===== src/rtl/cpu_pkg.sv =====
// Shared CPU definitions: reset/exception addresses, next-PC source encoding,
// and a small word-alignment helper used by the fetch unit.
package cpu_pkg;

  localparam logic [31:0] RESET_PC_DEF   = 32'h0000_3000;
  localparam logic [31:0] EXC_VECTOR_DEF = 32'h0000_4180;

  // Next-PC source, listed from highest to lowest priority
  typedef enum logic [2:0] {
    SRC_EXC  = 3'd0,
    SRC_ERET = 3'd1,
    SRC_BR   = 3'd2,
    SRC_JMP  = 3'd3,
    SRC_JR   = 3'd4,
    SRC_SEQ  = 3'd5
  } npc_src_t;

  // Clear the byte-offset bits so a fetch address is always word aligned
  function automatic logic [31:0] word_align(input logic [31:0] addr);
    return {addr[31:2], 2'b00};
  endfunction

  // True when an address is not a multiple of four
  function automatic logic is_misaligned(input logic [31:0] addr);
    return (addr[1:0] != 2'b00);
  endfunction

endpackage


===== src/rtl/npc_ras_stack.sv =====
// Circular return-address stack. A push when full overwrites the oldest
// entry; a pop when empty changes nothing. ovf/unf are same-cycle flags.
module npc_ras_stack #(
  parameter int DEPTH = 8
) (
  input  logic                     clk,
  input  logic                     reset,
  input  logic                     push,
  input  logic                     pop,
  input  logic [31:0]              push_data,
  output logic [31:0]              top,
  output logic [$clog2(DEPTH):0]   count,
  output logic                     ovf,
  output logic                     unf
);

  localparam int PW = $clog2(DEPTH);
  localparam int CW = PW + 1;
  localparam logic [PW-1:0] PTR_ONE  = PW'(1);
  localparam logic [CW-1:0] CNT_ONE  = CW'(1);
  localparam logic [CW-1:0] CNT_FULL = CW'(DEPTH);

  logic [31:0]   mem_r [DEPTH];
  logic [PW-1:0] sp_r;
  logic [PW-1:0] top_idx_s;
  logic [CW-1:0] count_r;
  logic          full_s;
  logic          empty_s;

  assign full_s    = (count_r == CNT_FULL);
  assign empty_s   = (count_r == {CW{1'b0}});
  assign top_idx_s = sp_r - PTR_ONE;
  assign top       = mem_r[top_idx_s];
  assign count     = count_r;
  assign ovf       = push & full_s;
  assign unf       = pop & ~push & empty_s;

  // Stack pointer and occupancy; push wins over a simultaneous pop
  always_ff @(posedge clk) begin
    if (reset) begin
      sp_r    <= {PW{1'b0}};
      count_r <= {CW{1'b0}};
    end else if (push) begin
      sp_r    <= sp_r + PTR_ONE;
      count_r <= full_s ? count_r : (count_r + CNT_ONE);
    end else if (pop && !empty_s) begin
      sp_r    <= sp_r - PTR_ONE;
      count_r <= count_r - CNT_ONE;
    end else begin
      sp_r    <= sp_r;
      count_r <= count_r;
    end
  end

  // Entry storage; contents are never cleared, occupancy tracks validity
  always_ff @(posedge clk) begin
    if (push) begin
      mem_r[sp_r] <= push_data;
    end
  end

endmodule


===== src/rtl/npc_unit.sv =====
// Next-PC unit: selects the next fetch address by fixed priority, keeps a
// predictive return-address stack, and raises one-cycle event pulses.
module npc_unit
  import cpu_pkg::*;
#(
  parameter logic [31:0] RESET_PC   = RESET_PC_DEF,
  parameter logic [31:0] EXC_VECTOR = EXC_VECTOR_DEF,
  parameter int          RAS_DEPTH  = 8
) (
  input  logic                         clk,
  input  logic                         reset,
  input  logic                         stall,
  input  logic                         br,
  input  logic                         zero,
  input  logic [15:0]                  br_off,
  input  logic                         j,
  input  logic                         jal,
  input  logic [25:0]                  j_index,
  input  logic                         jr,
  input  logic                         ret,
  input  logic [31:0]                  jr_target,
  input  logic                         exc,
  input  logic                         eret,
  input  logic [31:0]                  epc,
  output logic [31:0]                  pc,
  output logic [31:0]                  pc_4,
  output logic [$clog2(RAS_DEPTH):0]   ras_count,
  output logic                         ras_mispredict,
  output logic                         ras_ovf,
  output logic                         ras_unf,
  output logic                         addr_err
);

  npc_src_t    src_s;
  logic [31:0] next_pc_s;
  logic [31:0] br_target_s;
  logic        misalign_s;
  logic        advance_s;
  logic        push_s;
  logic        pop_s;
  logic        mispredict_s;
  logic [31:0] ras_top_s;
  logic        ras_ovf_s;
  logic        ras_unf_s;

  assign pc_4        = pc + 32'd4;
  assign br_target_s = pc_4 + {{14{br_off[15]}}, br_off, 2'b00};

  // An exception is taken even while the pipeline is stalled
  assign advance_s = exc | ~stall;

  // Priority select of the next-PC source
  always_comb begin
    src_s = SRC_SEQ;
    if (exc) begin
      src_s = SRC_EXC;
    end else if (eret) begin
      src_s = SRC_ERET;
    end else if (br && zero) begin
      src_s = SRC_BR;
    end else if (j || jal) begin
      src_s = SRC_JMP;
    end else if (jr || ret) begin
      src_s = SRC_JR;
    end else begin
      src_s = SRC_SEQ;
    end
  end

  // Target mux; register targets are forced word aligned and flagged
  always_comb begin
    next_pc_s  = pc_4;
    misalign_s = 1'b0;
    case (src_s)
      SRC_EXC:  next_pc_s = EXC_VECTOR;
      SRC_ERET: begin
        next_pc_s  = word_align(epc);
        misalign_s = is_misaligned(epc);
      end
      SRC_BR:   next_pc_s = br_target_s;
      SRC_JMP:  next_pc_s = {pc[31:28], j_index, 2'b00};
      SRC_JR:   begin
        next_pc_s  = word_align(jr_target);
        misalign_s = is_misaligned(jr_target);
      end
      SRC_SEQ:  next_pc_s = pc_4;
      default:  next_pc_s = pc_4;
    endcase
  end

  // jal only links when it actually steers the PC; ret is ignored alongside jal
  assign push_s = advance_s & (src_s == SRC_JMP) & jal;
  assign pop_s  = advance_s & (src_s == SRC_JR) & ret & ~jal;

  // The stack only predicts: a miss is reported, the PC still follows jr_target
  assign mispredict_s = pop_s & (ras_unf_s | (ras_top_s != jr_target));

  npc_ras_stack #(
    .DEPTH (RAS_DEPTH)
  ) u_ras (
    .clk       (clk),
    .reset     (reset),
    .push      (push_s),
    .pop       (pop_s),
    .push_data (pc_4),
    .top       (ras_top_s),
    .count     (ras_count),
    .ovf       (ras_ovf_s),
    .unf       (ras_unf_s)
  );

  // PC register and one-cycle event pulses
  always_ff @(posedge clk) begin
    if (reset) begin
      pc             <= RESET_PC;
      ras_mispredict <= 1'b0;
      ras_ovf        <= 1'b0;
      ras_unf        <= 1'b0;
      addr_err       <= 1'b0;
    end else begin
      pc             <= advance_s ? next_pc_s : pc;
      ras_mispredict <= mispredict_s;
      ras_ovf        <= ras_ovf_s;
      ras_unf        <= ras_unf_s & pop_s;
      addr_err       <= advance_s & misalign_s;
    end
  end

endmodule


===== config.mk =====
export PLATFORM = ihp-sg13g2
export DESIGN_NAME = npc_unit
export DESIGN_NICKNAME = d
export VERILOG_FILES = /design/src/rtl/cpu_pkg.sv /design/src/rtl/npc_ras_stack.sv /design/src/rtl/npc_unit.sv
export SDC_FILE = /design/constraint.sdc
export NUM_CORES = 1
export LEC_CHECK = 0
export ABC_CLOCK_PERIOD_IN_PS = 2800
export BUFFER_PORTS_ARGS = -buffer_cell sg13g2_buf_4
export CAP_MARGIN = 0
export CORE_MARGIN = 30
export CORE_UTILIZATION = 40
export DETAILED_ROUTE_END_ITERATION = 10
export SYNTH_ARGS = -nofsm -noshare
export SYNTH_HDL_FRONTEND = slang
export SYNTH_SLANG_ARGS = --single-unit

===== constraint.sdc =====
create_clock -name clk -period 2.8 [get_ports clk]
set_input_delay 0.56 -clock clk [delete_from_list [all_inputs] [get_ports clk]]
set_output_delay 0.56 -clock clk [all_outputs]
set_load 0.1 [all_outputs]

# Word level (Yosys, flattened, before mapping)
# Memory sizes are Yosys's and may differ from the RTL's.
# Cells that the tools add are included.
[totals] word_cells=65 ram_bits=256 out_inout_bits=72 mem_count=1 ff_bits=43 input_bits=117
[mem_list] memory="u_ras.mem_r" words=8 word_bits=32 rd=1 rd_ports_with_merged_regs=0 write_ports=1 line="npc_ras_stack.sv:23" rtl="logic [31:0] mem_r [DEPTH];"
[classes] n_eq_ne=7 bitwise=17 addsub=6 reduce_logical=12 mux=14
[op_table] operator="32-bit case mux with 5 select lines" count=1
[op_table] operator="32-bit by 3-bit adder with 32-bit output (second input constant)" count=1
[op_table] operator="32-bit adder" count=1
[op_table] operator="32-bit inequality test" count=1
[op_table] operator="3-bit 2-to-1 mux" count=6
[op_table] operator="4-bit 2-to-1 mux" count=3
[op_table] operator="1-bit bitwise AND" count=11
[op_table] operator="3-bit by 2-bit == test with 1-bit output (second input constant)" count=2
[op_table] operator="2-bit nonzero test" count=3
[op_table] operator="4-bit by 1-bit adder with 4-bit output (second input constant)" count=1
[op_table] operator="4-bit == test (second input constant)" count=1
[op_table] operator="4-bit zero test" count=1
[op_table] operator="1-bit NOT" count=4
[op_table] operator="2-bit AND reduction" count=2
[op_table] operator="4-bit by 1-bit subtractor with 4-bit output (second input constant)" count=1
[op_table] operator="3-bit by 1-bit adder with 3-bit output (second input constant)" count=1
[op_table] operator="3-bit by 1-bit == test with 1-bit output (second input constant)" count=1
[op_table] operator="3-bit == test (second input constant)" count=1
[op_table] operator="3-bit zero test" count=1
[op_table] operator="1-bit 2-to-1 mux" count=3
[op_table] operator="3-bit by 1-bit subtractor with 3-bit output (second input constant)" count=1
[op_table] operator="1-bit logical AND" count=2
[op_table] operator="1-bit logical OR" count=2
[op_table] operator="2-bit inequality test (second input constant)" count=1
[op_table] operator="3 further kinds" count=4

# Logic depth before layout (Yosys ltp)
# Gate-level depths: netlist of run 1.
[logic_depth] word_depth=14 depth_mapped=19 mapped_depth_nobuf=13

# Cells and area by module
# A second synthesis of run 1 with hierarchy kept.
[hier_totals] hier_cells=1524 hier_area_um2=31653.5
[by_module_without_submodules] mod="npc_ras_stack" cells_each=761 seq_area_each_um2=12884.1 n_inst=1 area_each_um2=22464.0
[by_module_without_submodules] mod="npc_unit" cells_each=763 seq_area_each_um2=1665.6 n_inst=1 area_each_um2=9189.5

# Least setup slack after synthesis of run 1
# OpenSTA, ideal clock, no wires.
[synth_timing] path_type="flip-flop to output port" from="register pc[2]" to="output port pc_4[31]" t_required_ns=2.240 slack_ns=-0.252 n_path_buf=6 path_stages_with_launch=16 arrival_ns=2.492 path_cell_list="dfrbpq_1 -> buf_4 -> and3_2 -> buf_8 -> buf_16 -> nand4_1 -> buf_4 -> nor4_2 -> nand4_1 -> buf_1 -> nor3_2 -> nor2b_1 -> nand3_1 -> xnor2_1 -> buf_1 -> inv_1"
[synth_via] elab_chain_len=1
[synth_rtl] item="from (decl)" line="npc_unit.sv:25" rtl="output logic [31:0] pc,"
[synth_rtl] item="from (signal assigned)" line="npc_unit.sv:121" rtl="pc <= advance_s ? next_pc_s : pc;"
[synth_rtl] item="32-bit by 3-bit adder with 32-bit output" line="npc_unit.sv:46" rtl="assign pc_4 = pc + 32'd4;"
[synth_rtl] item="to (decl)" line="npc_unit.sv:26" rtl="output logic [31:0] pc_4,"
# No other way between the ends.

# Final worst setup path of run 1
[layout_timing] from="register pc[11]" to="output port pc_4[31]"
# The elaborated chain is that of the path after synthesis.

==> results.cfg, run 1 <==
[floorplanning]
die_w_um = 333
die_area_mm2 = 0.111
taps = 0
io_pins = 189
die_h_um = 333
num_rows = 72
core-area_mm2 = 0.0741
start_util_pct = 40.2

[timing]
fmax_ghz = 0.376
tns_ns = 0
fin_worst_skew_ns = 0.0174
report.final.slew_viol_count = 0
setup_violations = 0
timing.final.crit_share_pct = 95.0
timing.final.hold_violations = 0
fin_crit_ns = 2.66
worst_pin_slew_ns = 0.531
drv_fanout = 0
rsz0062_at_grt = yes
layout_setup_ws_ns = 0.141
relSlewSlack_pct = 78.8
timing.hold.ws_ns = 0.280

[routing]
wl_um = 74900
viasPerCell = 6.21
dr.pass1.iters = 4
via_count = 15100
ant_nets = 0
avgRoutedWirePerCell_um = 30.8
wl_metal2_um = 38100
drt_iter0_markers = 851
drc_errors = 0
wl_metal4_um = 2790
dr_wl_metal3_um = 34000

[synth]
synth_top_area_share_pct = 46.3
ys.flop_type = dfrbpq_1
yosys-top-cells-area = dfrbpq_1 46%, o21ai_1 6.1%, nand2_1 5.4%, a21oi_1 4.8%, buf_1 4.8%
synth_area_leader_cell = dfrbpq_1
synthDistinctLibCells = 41
avgSynthCellArea_um2 = 15.8
synthCells = 1886
synth_area_mm2 = 0.0298
synth.ff_latch_count = 281
ys_warn_count = 1
ys_seq_area_share_pct = 46.3

[place]
io_buffer_count = 184
place_ws_ns = 0.00375
hpwl_um = 60900
gp_congestion = 0.570

[pwr]
pwr-share-clk_pct = 34.2
p_int_mw = 8.41
pwr-share-seq_pct = 54.6
p_per_area_mw_per_mm2 = 287
share_comb_of_total_power_pct = 11.1
power_leakage_nw = 2540
peakVddDrop_uv = 11900
switching_power_mw = 2.11
p_sw_share_pct = 20.0

[grt]
grt_overflow = 0
antenna_found_initial = 0
grt_first_pass_wirelength_um = 111000
grt_max_degree = 9
grt_pass1_vias = 14900
track_usage_pct = 8.58

[finish]
layout_commonest_cell = tiehi
nets = 2547
syn_to_final_growth_pct = 23.4
drive_gt1_share_pct = 12.3
antennaDiodeCount = 0
final_cell_mix = 281 x tiehi, 272 x dfrbpq_1, 234 x buf_1, 220 x nand2_1, 201 x o21ai_1

[clocking]
cts_made_buffers = 45
cts_root_buf = buf_8
cts_tree = built
clk_pin_slew_ns = 0.03
clockBufferDepth = 3
h-tree-depth = 3
clock_latency_ns = 0.32
clock-sinks = 281

[min_path]
min-delay-start = u_ras.mem_r[4][10]
min_path_cells = 2
hold_end = u_ras.mem_r[4][10]
hp-class = reg2reg

[critical_path]
r2r_setup_slack_ns = 0.21
r2r_end = pc[24]
cpMaxStageDelayCell = dfrbpq_2
critical-path-max-stage-delay_ns = 0.21
ff2ff_path_depth = 13
start_kind = register
crit_path_cell_trace = and3_2, nand4_1, buf_4, nor4_2, nand4_1, buf_2, nor3_2, nor2b_2, nand3_1, xnor2_1, inv_2, buf_8
cp_data_arrival_time_ns = 2.10
cp_max_fo = 6
end_kind = output port
reg2reg_from = pc[2]
path_class = reg2out
cp.required_ns = 2.24
crit_path_frequent_cell = nand4_1

[run]
cap_violations = 0

[status]
status = complete, no violations
-- flip-flops by register name, indices dropped and copies added (netlist names) --
register / cells
u_ras.mem_r: 240
pc: 30
u_ras.count: 4
u_ras.sp_r: 3
addr_err: 1
ras_mispredict: 1
ras_ovf: 1
ras_unf: 1
-- power by group through the flow --
| stage | clock network [mW] | logic [mW] | registers, mW |
|---|---|---|---|
| floorplan | 0 | 0.685 | 5.87 |
| CTS | 3.62 | 1.15 | 5.75 |
| global placement | 0 | 1.13 | 5.79 |
| detailed placement | 0 | 1.14 | 5.80 |
| finish | 3.60 | 1.17 | 5.75 |
| global route | 3.76 | 1.26 | 5.76 |
-- layout make-up --
cell class,count,area [µm²]
Fill cell,4313,37400
Sequential cell,281,13800
Multi-Input combinational cell,1298,13600
Timing Repair Buffer,448,4740
Clock buffer,50,2070
Tie cell,285,2070
Inverter,71,403
Clock inverter,1,5.44
-- synthesized netlist by cell type, types with 2 or more instances --
library cell,number
dfrbpq_1,281
nand2_1,220
o21ai_1,201
buf_1,195
nor2_1,181
a21oi_1,156
nand3_1,79
inv_1,68
xnor2_1,68
a221oi_1,64
a22oi_1,44
mux2_1,39
mux4_1,30
nor3_1,28
nor4_1,25
a21o_1,23
buf_2,22
xor2_1,21
and2_1,20
nand4_1,19
nand2b_1,17
and3_1,9
buf_4,9
nor2b_1,9
or2_1,9
nor4_2,8
buf_8,7
or4_1,7
and4_1,6
nor3_2,4
nand3b_1,3
or3_1,3
and3_2,2
inv_2,2
-- per-stage QoR --
step	instance area [µm²]	util, %	instances	total power, mW
floorplan	31800	-	2169	6.56
global route	36700	49.5	2434	10.8
detailed placement	34400	46.5	2360	6.94
global placement	34400	46.5	2360	6.92
finish	36700	49.5	2434	10.5
CTS	36500	49.3	2414	10.5
-- per-layer routing --
metal | part of all wire, % | track usage [%]
Metal3 | 45 | 14.0
Metal4 | 3.7 | 0.322
Metal5 | 0 | 0
Metal2 | 51 | 20.7
-- worst max path at each step --
stage,from,endpoint,slack (ns),depth (start not counted)
floorplan,pc[8],pc[18],0.001,19
global placement,br_off[1],pc[18],0.03,14
detailed placement,br_off[0],pc[24],0.004,13
CTS,pc[11],pc_4[31],-0.04,12
global route,pc[2],pc_4[31],-0.01,12
finish,pc[11],pc_4[31],0.14,12
-- logic make-up after synthesis --
| family | after synthesis | synth area share [%] |
|---|---|---|
| other | 2 | 0.0488 |
| multiplexers | 69 | 6.22 |
| buffers and inverters | 305 | 7.90 |
| XOR/XNOR | 89 | 4.34 |
| AO/OA/AOI/OAI | 489 | 16.6 |
| flip-flops | 281 | 46.3 |
| AND/OR/NAND/NOR | 651 | 18.6 |
-- worst max-delay path: cells and delay by family, from the launching register on --
family                 cells  cell delay [ns]
AND/OR/NAND/NOR            7             0.96
XOR/XNOR                   1             0.16
buffers and inverters      4             0.44
flip-flops                 1             0.21
-- repair_timing --
item	CTS	global route
resized for setup	5	6
pin swaps	3	12
hold buffers	0	0
endpoints found under the setup margin	6	10
hold endpoints to repair	0	0
setup buffers	3	20
(Power assumes the default switching activity.)
==> run 2: changes to the inputs <==
--- a/config.mk
+++ b/config.mk
@@ -6,11 +6,12 @@
 export NUM_CORES = 1
 export LEC_CHECK = 0
 export ABC_CLOCK_PERIOD_IN_PS = 2800
-export BUFFER_PORTS_ARGS = -buffer_cell sg13g2_buf_4
 export CAP_MARGIN = 0
 export CORE_MARGIN = 30
 export CORE_UTILIZATION = 40
 export DETAILED_ROUTE_END_ITERATION = 10
+export DONT_BUFFER_PORTS = 1
+export SLEW_MARGIN = 25
 export SYNTH_ARGS = -nofsm -noshare
 export SYNTH_HDL_FRONTEND = slang
 export SYNTH_SLANG_ARGS = --single-unit
==> run 2 against run 1 <==
- sequential cell count is the same
- global-route usage shrank 0.35 points
- sequential share of layout area grew 2.5 points
- largest cell class unchanged
- largest power group unchanged
==> results.cfg, run 2 (same netlist as run 1, synthesis figures left out) <==
[place]
hpwl_um = 58100
dpl.cell_count = 2195
placed_cell_area_mm2 = 0.0320
gp_congestion = 0.592
io_buffer_count = 0

[timing]
fmax_ghz = 0.359
timing.final.crit_share_pct = 99.6
tns_ns = 0
timing.final.hold_violations = 0
rsz0062_at_grt = yes
report.final.slew_viol_count = 0
fin_crit_ns = 2.79
drv_fanout = 0
fin_worst_skew_ns = 0.0145
relSlewSlack_pct = 76.1
worst_pin_slew_ns = 0.599
setup_violations = 0

[floorplanning]
num_rows = 72
core-area_mm2 = 0.0741
die_w_um = 333
taps = 0
die_area_mm2 = 0.111
die_h_um = 333
io_pins = 189
start_util_pct = 40.2

[clocking]
clock_latency_ns = 0.32
cts_root_buf = buf_8
cts_tree = built
h-tree-depth = 3
clock-sinks = 281
cts_made_buffers = 45
clk_pin_slew_ns = 0.03
clockBufferDepth = 3
holdBufCountCts = 0

[finish]
final_area_mm2 = 0.0344
antennaDiodeCount = 0
post-route-util_pct = 46.5
syn_to_final_growth_pct = 15.8
nFillCells = 4336
final_cells = 2287
drive_gt1_share_pct = 6.25
layout_commonest_cell = tiehi
largest_reg_flops = 240
nets = 2400
final_cell_mix = 281 x tiehi, 270 x dfrbpq_1, 248 x buf_1, 220 x nand2_1, 201 x o21ai_1
top_register = u_ras.mem_r

[critical_path]
start_kind = register
cp_data_arrival_time_ns = 2.23
cp_max_fo = 7
cp.required_ns = 2.24
path_class = reg2out
end_kind = output port

[routing]
wl_metal2_um = 36300
dr_wl_metal3_um = 32700
avgRoutedWirePerCell_um = 31.6
drc_errors = 0
ant_nets = 0
viasPerCell = 6.43
via_count = 14700
drt_iter0_markers = 863
wl_metal4_um = 3260
wl_um = 72300
dr.pass1.iters = 5

[grt]
grt_overflow = 0
track_usage_pct = 8.23
grt_max_degree = 37
grt_pass1_vias = 14200
grt_first_pass_wirelength_um = 106000
antenna_found_initial = 0

[pwr]
peakVddDrop_uv = 4380
power.total_mw = 10.3
power_leakage_nw = 2650
p_per_area_mw_per_mm2 = 300

[status]
status = complete, no violations

[min_path]
hp-class = reg2reg

[run]
cap_violations = 0
==> run 2: cell type report <==
| class | instances | area [µm²] | area share [%] |
|---|---|---|---|
| sequential | 281 | 13800 | 40.0 |
| multi-input combinational | 1298 | 13600 | 39.6 |
| timing repair buffer | 301 | 2460 | 7.14 |
| clock buffer | 50 | 2070 | 6.02 |
| tie | 285 | 2070 | 6.01 |
| inverter | 71 | 419 | 1.22 |
| clock inverter | 1 | 5.44 | 0.0158 |
==> run 2: final timing paths <==
| check | startpoint | end | slack [ns] | cells past startpoint |
|---|---|---|---|---|
| max reg2reg | pc[13] | pc[21] | 0.12 | 14 |
| max | pc[4] | pc_4[31] | 0.01 | 12 |
| min reg2reg | u_ras.mem_r[6][31] | u_ras.mem_r[6][31] | 0.28 | 2 |
| min | u_ras.mem_r[6][31] | u_ras.mem_r[6][31] | 0.28 | 2 |
==> run 2: where the power goes <==
group	switching, mW	total [mW]	internal (mW)
Combinational	0.715	0.984	0.269
Clock	1.23	3.58	2.36
Sequential	0.0944	5.77	5.67
==> run 2: metrics by stage <==
stage	hold slack, ns	setup WS, ns
after floorplan	0.262	0.000986
after global placement	0.271	0.115
after detailed placement	0.275	0.0596
after CTS	0.282	0.00424
after global routing	0.280	-0.146
final	0.279	0.0114
==> run 2: critical path: stages (launching register included) <==
cell      delay, ns
dfrbpq_2       0.21
and3_2         0.17
nand4_1        0.17
buf_2          0.13
nor4_2         0.14
nand4_1        0.14
buf_2          0.14
nor3_2         0.14
nor2b_2        0.15
nand3_1        0.15
xnor2_1        0.15
buf_2          0.14
inv_8          0.07
==> run 2: timing repair <==
action / CTS / global route
setup buffers: 12 / 31
cloned: 0 / 0
resized for setup: 6 / 16
endpoints found under the setup margin: 7 / 34
pin swaps: 7 / 16
hold endpoints to repair: 0 / 0
==> run 2: metal layers <==
layer | track usage, % | vias to the layer above | part of all wire [%]
Metal1 | - | 7295 | -
Metal2 | 19.8 | 6883 | 50
Metal3 | 13.6 | 512 | 45
Metal4 | 0.144 | 4 | 4.5
Metal5 | 0 | - | 0.036
==> run 3: changes to the inputs <==
--- a/config.mk
+++ b/config.mk
@@ -5,7 +5,7 @@
 export SDC_FILE = /design/constraint.sdc
 export NUM_CORES = 1
 export LEC_CHECK = 0
-export ABC_CLOCK_PERIOD_IN_PS = 2800
+export ABC_CLOCK_PERIOD_IN_PS = 2300
 export CAP_MARGIN = 0
 export CORE_MARGIN = 30
 export CORE_UTILIZATION = 40
==> constraint.sdc (replaced) <==
create_clock -name clk -period 2.3 [get_ports clk]
set_input_delay 0.46 -clock clk [delete_from_list [all_inputs] [get_ports clk]]
set_output_delay 0.46 -clock clk [all_outputs]
set_load 0.1 [all_outputs]
==> run 3 against run 2 <==
- the flow now finishes with violations (negative setup slack)
- clock skew down 0.0043 ns
- hold slack worse by 0.067 ns
- first-iteration DRC count up 17%
- global-route usage up 0.37 points
- via count up 3.9%
- combinational power up 41%
- critical path depth unchanged
- critical path type unchanged
- critical endpoint unchanged
- largest cell class is now multi-input gates
==> results.cfg, run 3 (same netlist as run 1, synthesis figures left out) <==
[pwr]
share_comb_of_total_power_pct = 10.9
p_per_area_mw_per_mm2 = 352
p_sw_share_pct = 20.1
p_int_mw = 10.2
switching_power_mw = 2.57
pwr-share-seq_pct = 54.7
power_leakage_nw = 2570
pwr-share-clk_pct = 34.4
peakVddDrop_uv = 7300

[timing]
fmax_ghz = 0.404
layout_setup_ws_ns = -0.176
rsz0062_at_grt = yes
setup_violations = 23
tns_ns = -1.67
fin_worst_skew_ns = 0.0102
drv_fanout = 0
timing.final.crit_share_pct = 108
fin_crit_ns = 2.48
relSlewSlack_pct = 76.9
report.final.slew_viol_count = 0
timing.hold.ws_ns = 0.212
timing.final.hold_violations = 0
worst_pin_slew_ns = 0.578

[critical_path]
crit_path_frequent_cell = buf_4
startpoint = pc[10]
end_kind = output port
endpoint = pc_4[31]
cp_max_fo = 3
cp.required_ns = 1.84
worstSetupPathDepth = 12
cp_data_arrival_time_ns = 2.02
start_kind = register
r2r_setup_slack_ns = -0.10
path_class = reg2out
critical-path-max-stage-delay_ns = 0.19
path_buf_inv = 4
cpMaxStageDelayCell = dfrbpq_2
r2r_end = pc[25]
reg2reg_from = pc[4]
crit_family = simple AND/OR/NAND/NOR gates
crit_path_cell_trace = and3_2, nand4_1, buf_4, nor4_2, nand4_1, buf_4, nor3_2, nor2b_2, nand3_1, xnor2_1, buf_4, inv_8
ff2ff_path_depth = 20

[finish]
drive_gt1_share_pct = 11.3
nFillCells = 4276
top_register = u_ras.mem_r
largest_reg_flops = 240
layout_commonest_cell = buf_1
final_cell_mix = 289 x buf_1, 281 x tiehi, 265 x dfrbpq_1, 216 x nand2_1, 201 x o21ai_1
post-route-util_pct = 49.1
nets = 2531
syn_to_final_growth_pct = 22.2
antennaDiodeCount = 0

[floorplanning]
num_rows = 72
io_pins = 189
die_h_um = 333
die_area_mm2 = 0.111
taps = 0
core-area_mm2 = 0.0741
start_util_pct = 40.2
die_w_um = 333

[clocking]
clk_pin_slew_ns = 0.03
h-tree-depth = 3
clock_latency_ns = 0.32
cts_root_buf = buf_8
clockBufferDepth = 3
cts_tree = built
holdBufCountCts = 0
clock-sinks = 281
cts_made_buffers = 45

[grt]
grt_first_pass_wirelength_um = 111000
grt_max_degree = 37
grt_overflow = 0
track_usage_pct = 8.60
antenna_found_initial = 0
grt_pass1_vias = 15000

[routing]
avgRoutedWirePerCell_um = 31.5
ant_nets = 0
dr.pass1.iters = 5
drt_iter0_markers = 1006
via_count = 15300
wl_um = 76100
viasPerCell = 6.31
drc_errors = 0

[run]
cap_violations = 0

[place]
io_buffer_count = 0
gp_congestion = 0.585
hpwl_um = 60300

[status]
violations = negative setup slack
status = finished, violations left

[min_path]
hp-class = in2reg
## run 3: cell types whose count changed in the layout (fill, tap and decap cells not counted), sizes merged
cell	before	now
buf	351	482
## run 3: power by group through the flow
stage	Sequential [mW]	Combinational, mW	Clock [mW]
after floorplan	7.16	0.864	0
after global placement	7.05	1.25	0
after detailed placement	7.05	1.27	0
after CTS	6.99	1.32	4.41
after global routing	7.01	1.49	4.59
final	7.00	1.39	4.40
## run 3: layer usage
| metal | GRT usage (%) | wire length, µm | vias up |
|---|---|---|---|
| Metal1 | - | - | 7556 |
| Metal2 | 20.8 | 38100 | 7161 |
| Metal3 | 14.0 | 33900 | 546 |
| Metal4 | 0.315 | 3950 | 6 |
| Metal5 | 0 | 22 | - |
## run 3: area by class of cell
class	instances	area, µm²	area share, %
clock buffer	50	2070	5.70
multi-input combinational	1298	13800	38.0
timing repair buffer	432	4110	11.3
sequential	281	13800	38.0
clock inverter	1	5.44	0.0150
inverter	71	492	1.35
tie	285	2070	5.69
## run 3: metrics by stage
stage          cells  total power [mW]  setup WS, ns  cell area (µm²)
2_1_floorplan   2169              8.02        -0.181            32100
5_1_grt         2418              13.1        -0.380            36300
4_1_cts         2390              12.7        -0.208            35800
3_3_place_gp    2303              8.30        -0.115            33200
3_5_place_dp    2303              8.32        -0.176            33200
6_report        2418              12.8        -0.176            36300
## run 3: worst min path at each step
stage          slack, ns  cells past startpoint               start                 end
3_3_place_gp        0.27                      2  u_ras.mem_r[2][29]  u_ras.mem_r[2][29]
2_1_floorplan       0.26                      2  u_ras.mem_r[0][13]  u_ras.mem_r[0][13]
6_report            0.21                      1               reset              pc[26]
4_1_cts             0.22                      1               reset              pc[26]
5_1_grt             0.22                      1               reset              pc[27]
3_5_place_dp        0.28                      2  u_ras.mem_r[0][22]  u_ras.mem_r[0][22]
## run 3: timing repair
action	in CTS	in global routing
pin swaps	32	66
setup buffers	36	38
gates resized for setup	34	61
setup endpoints to repair	40	71
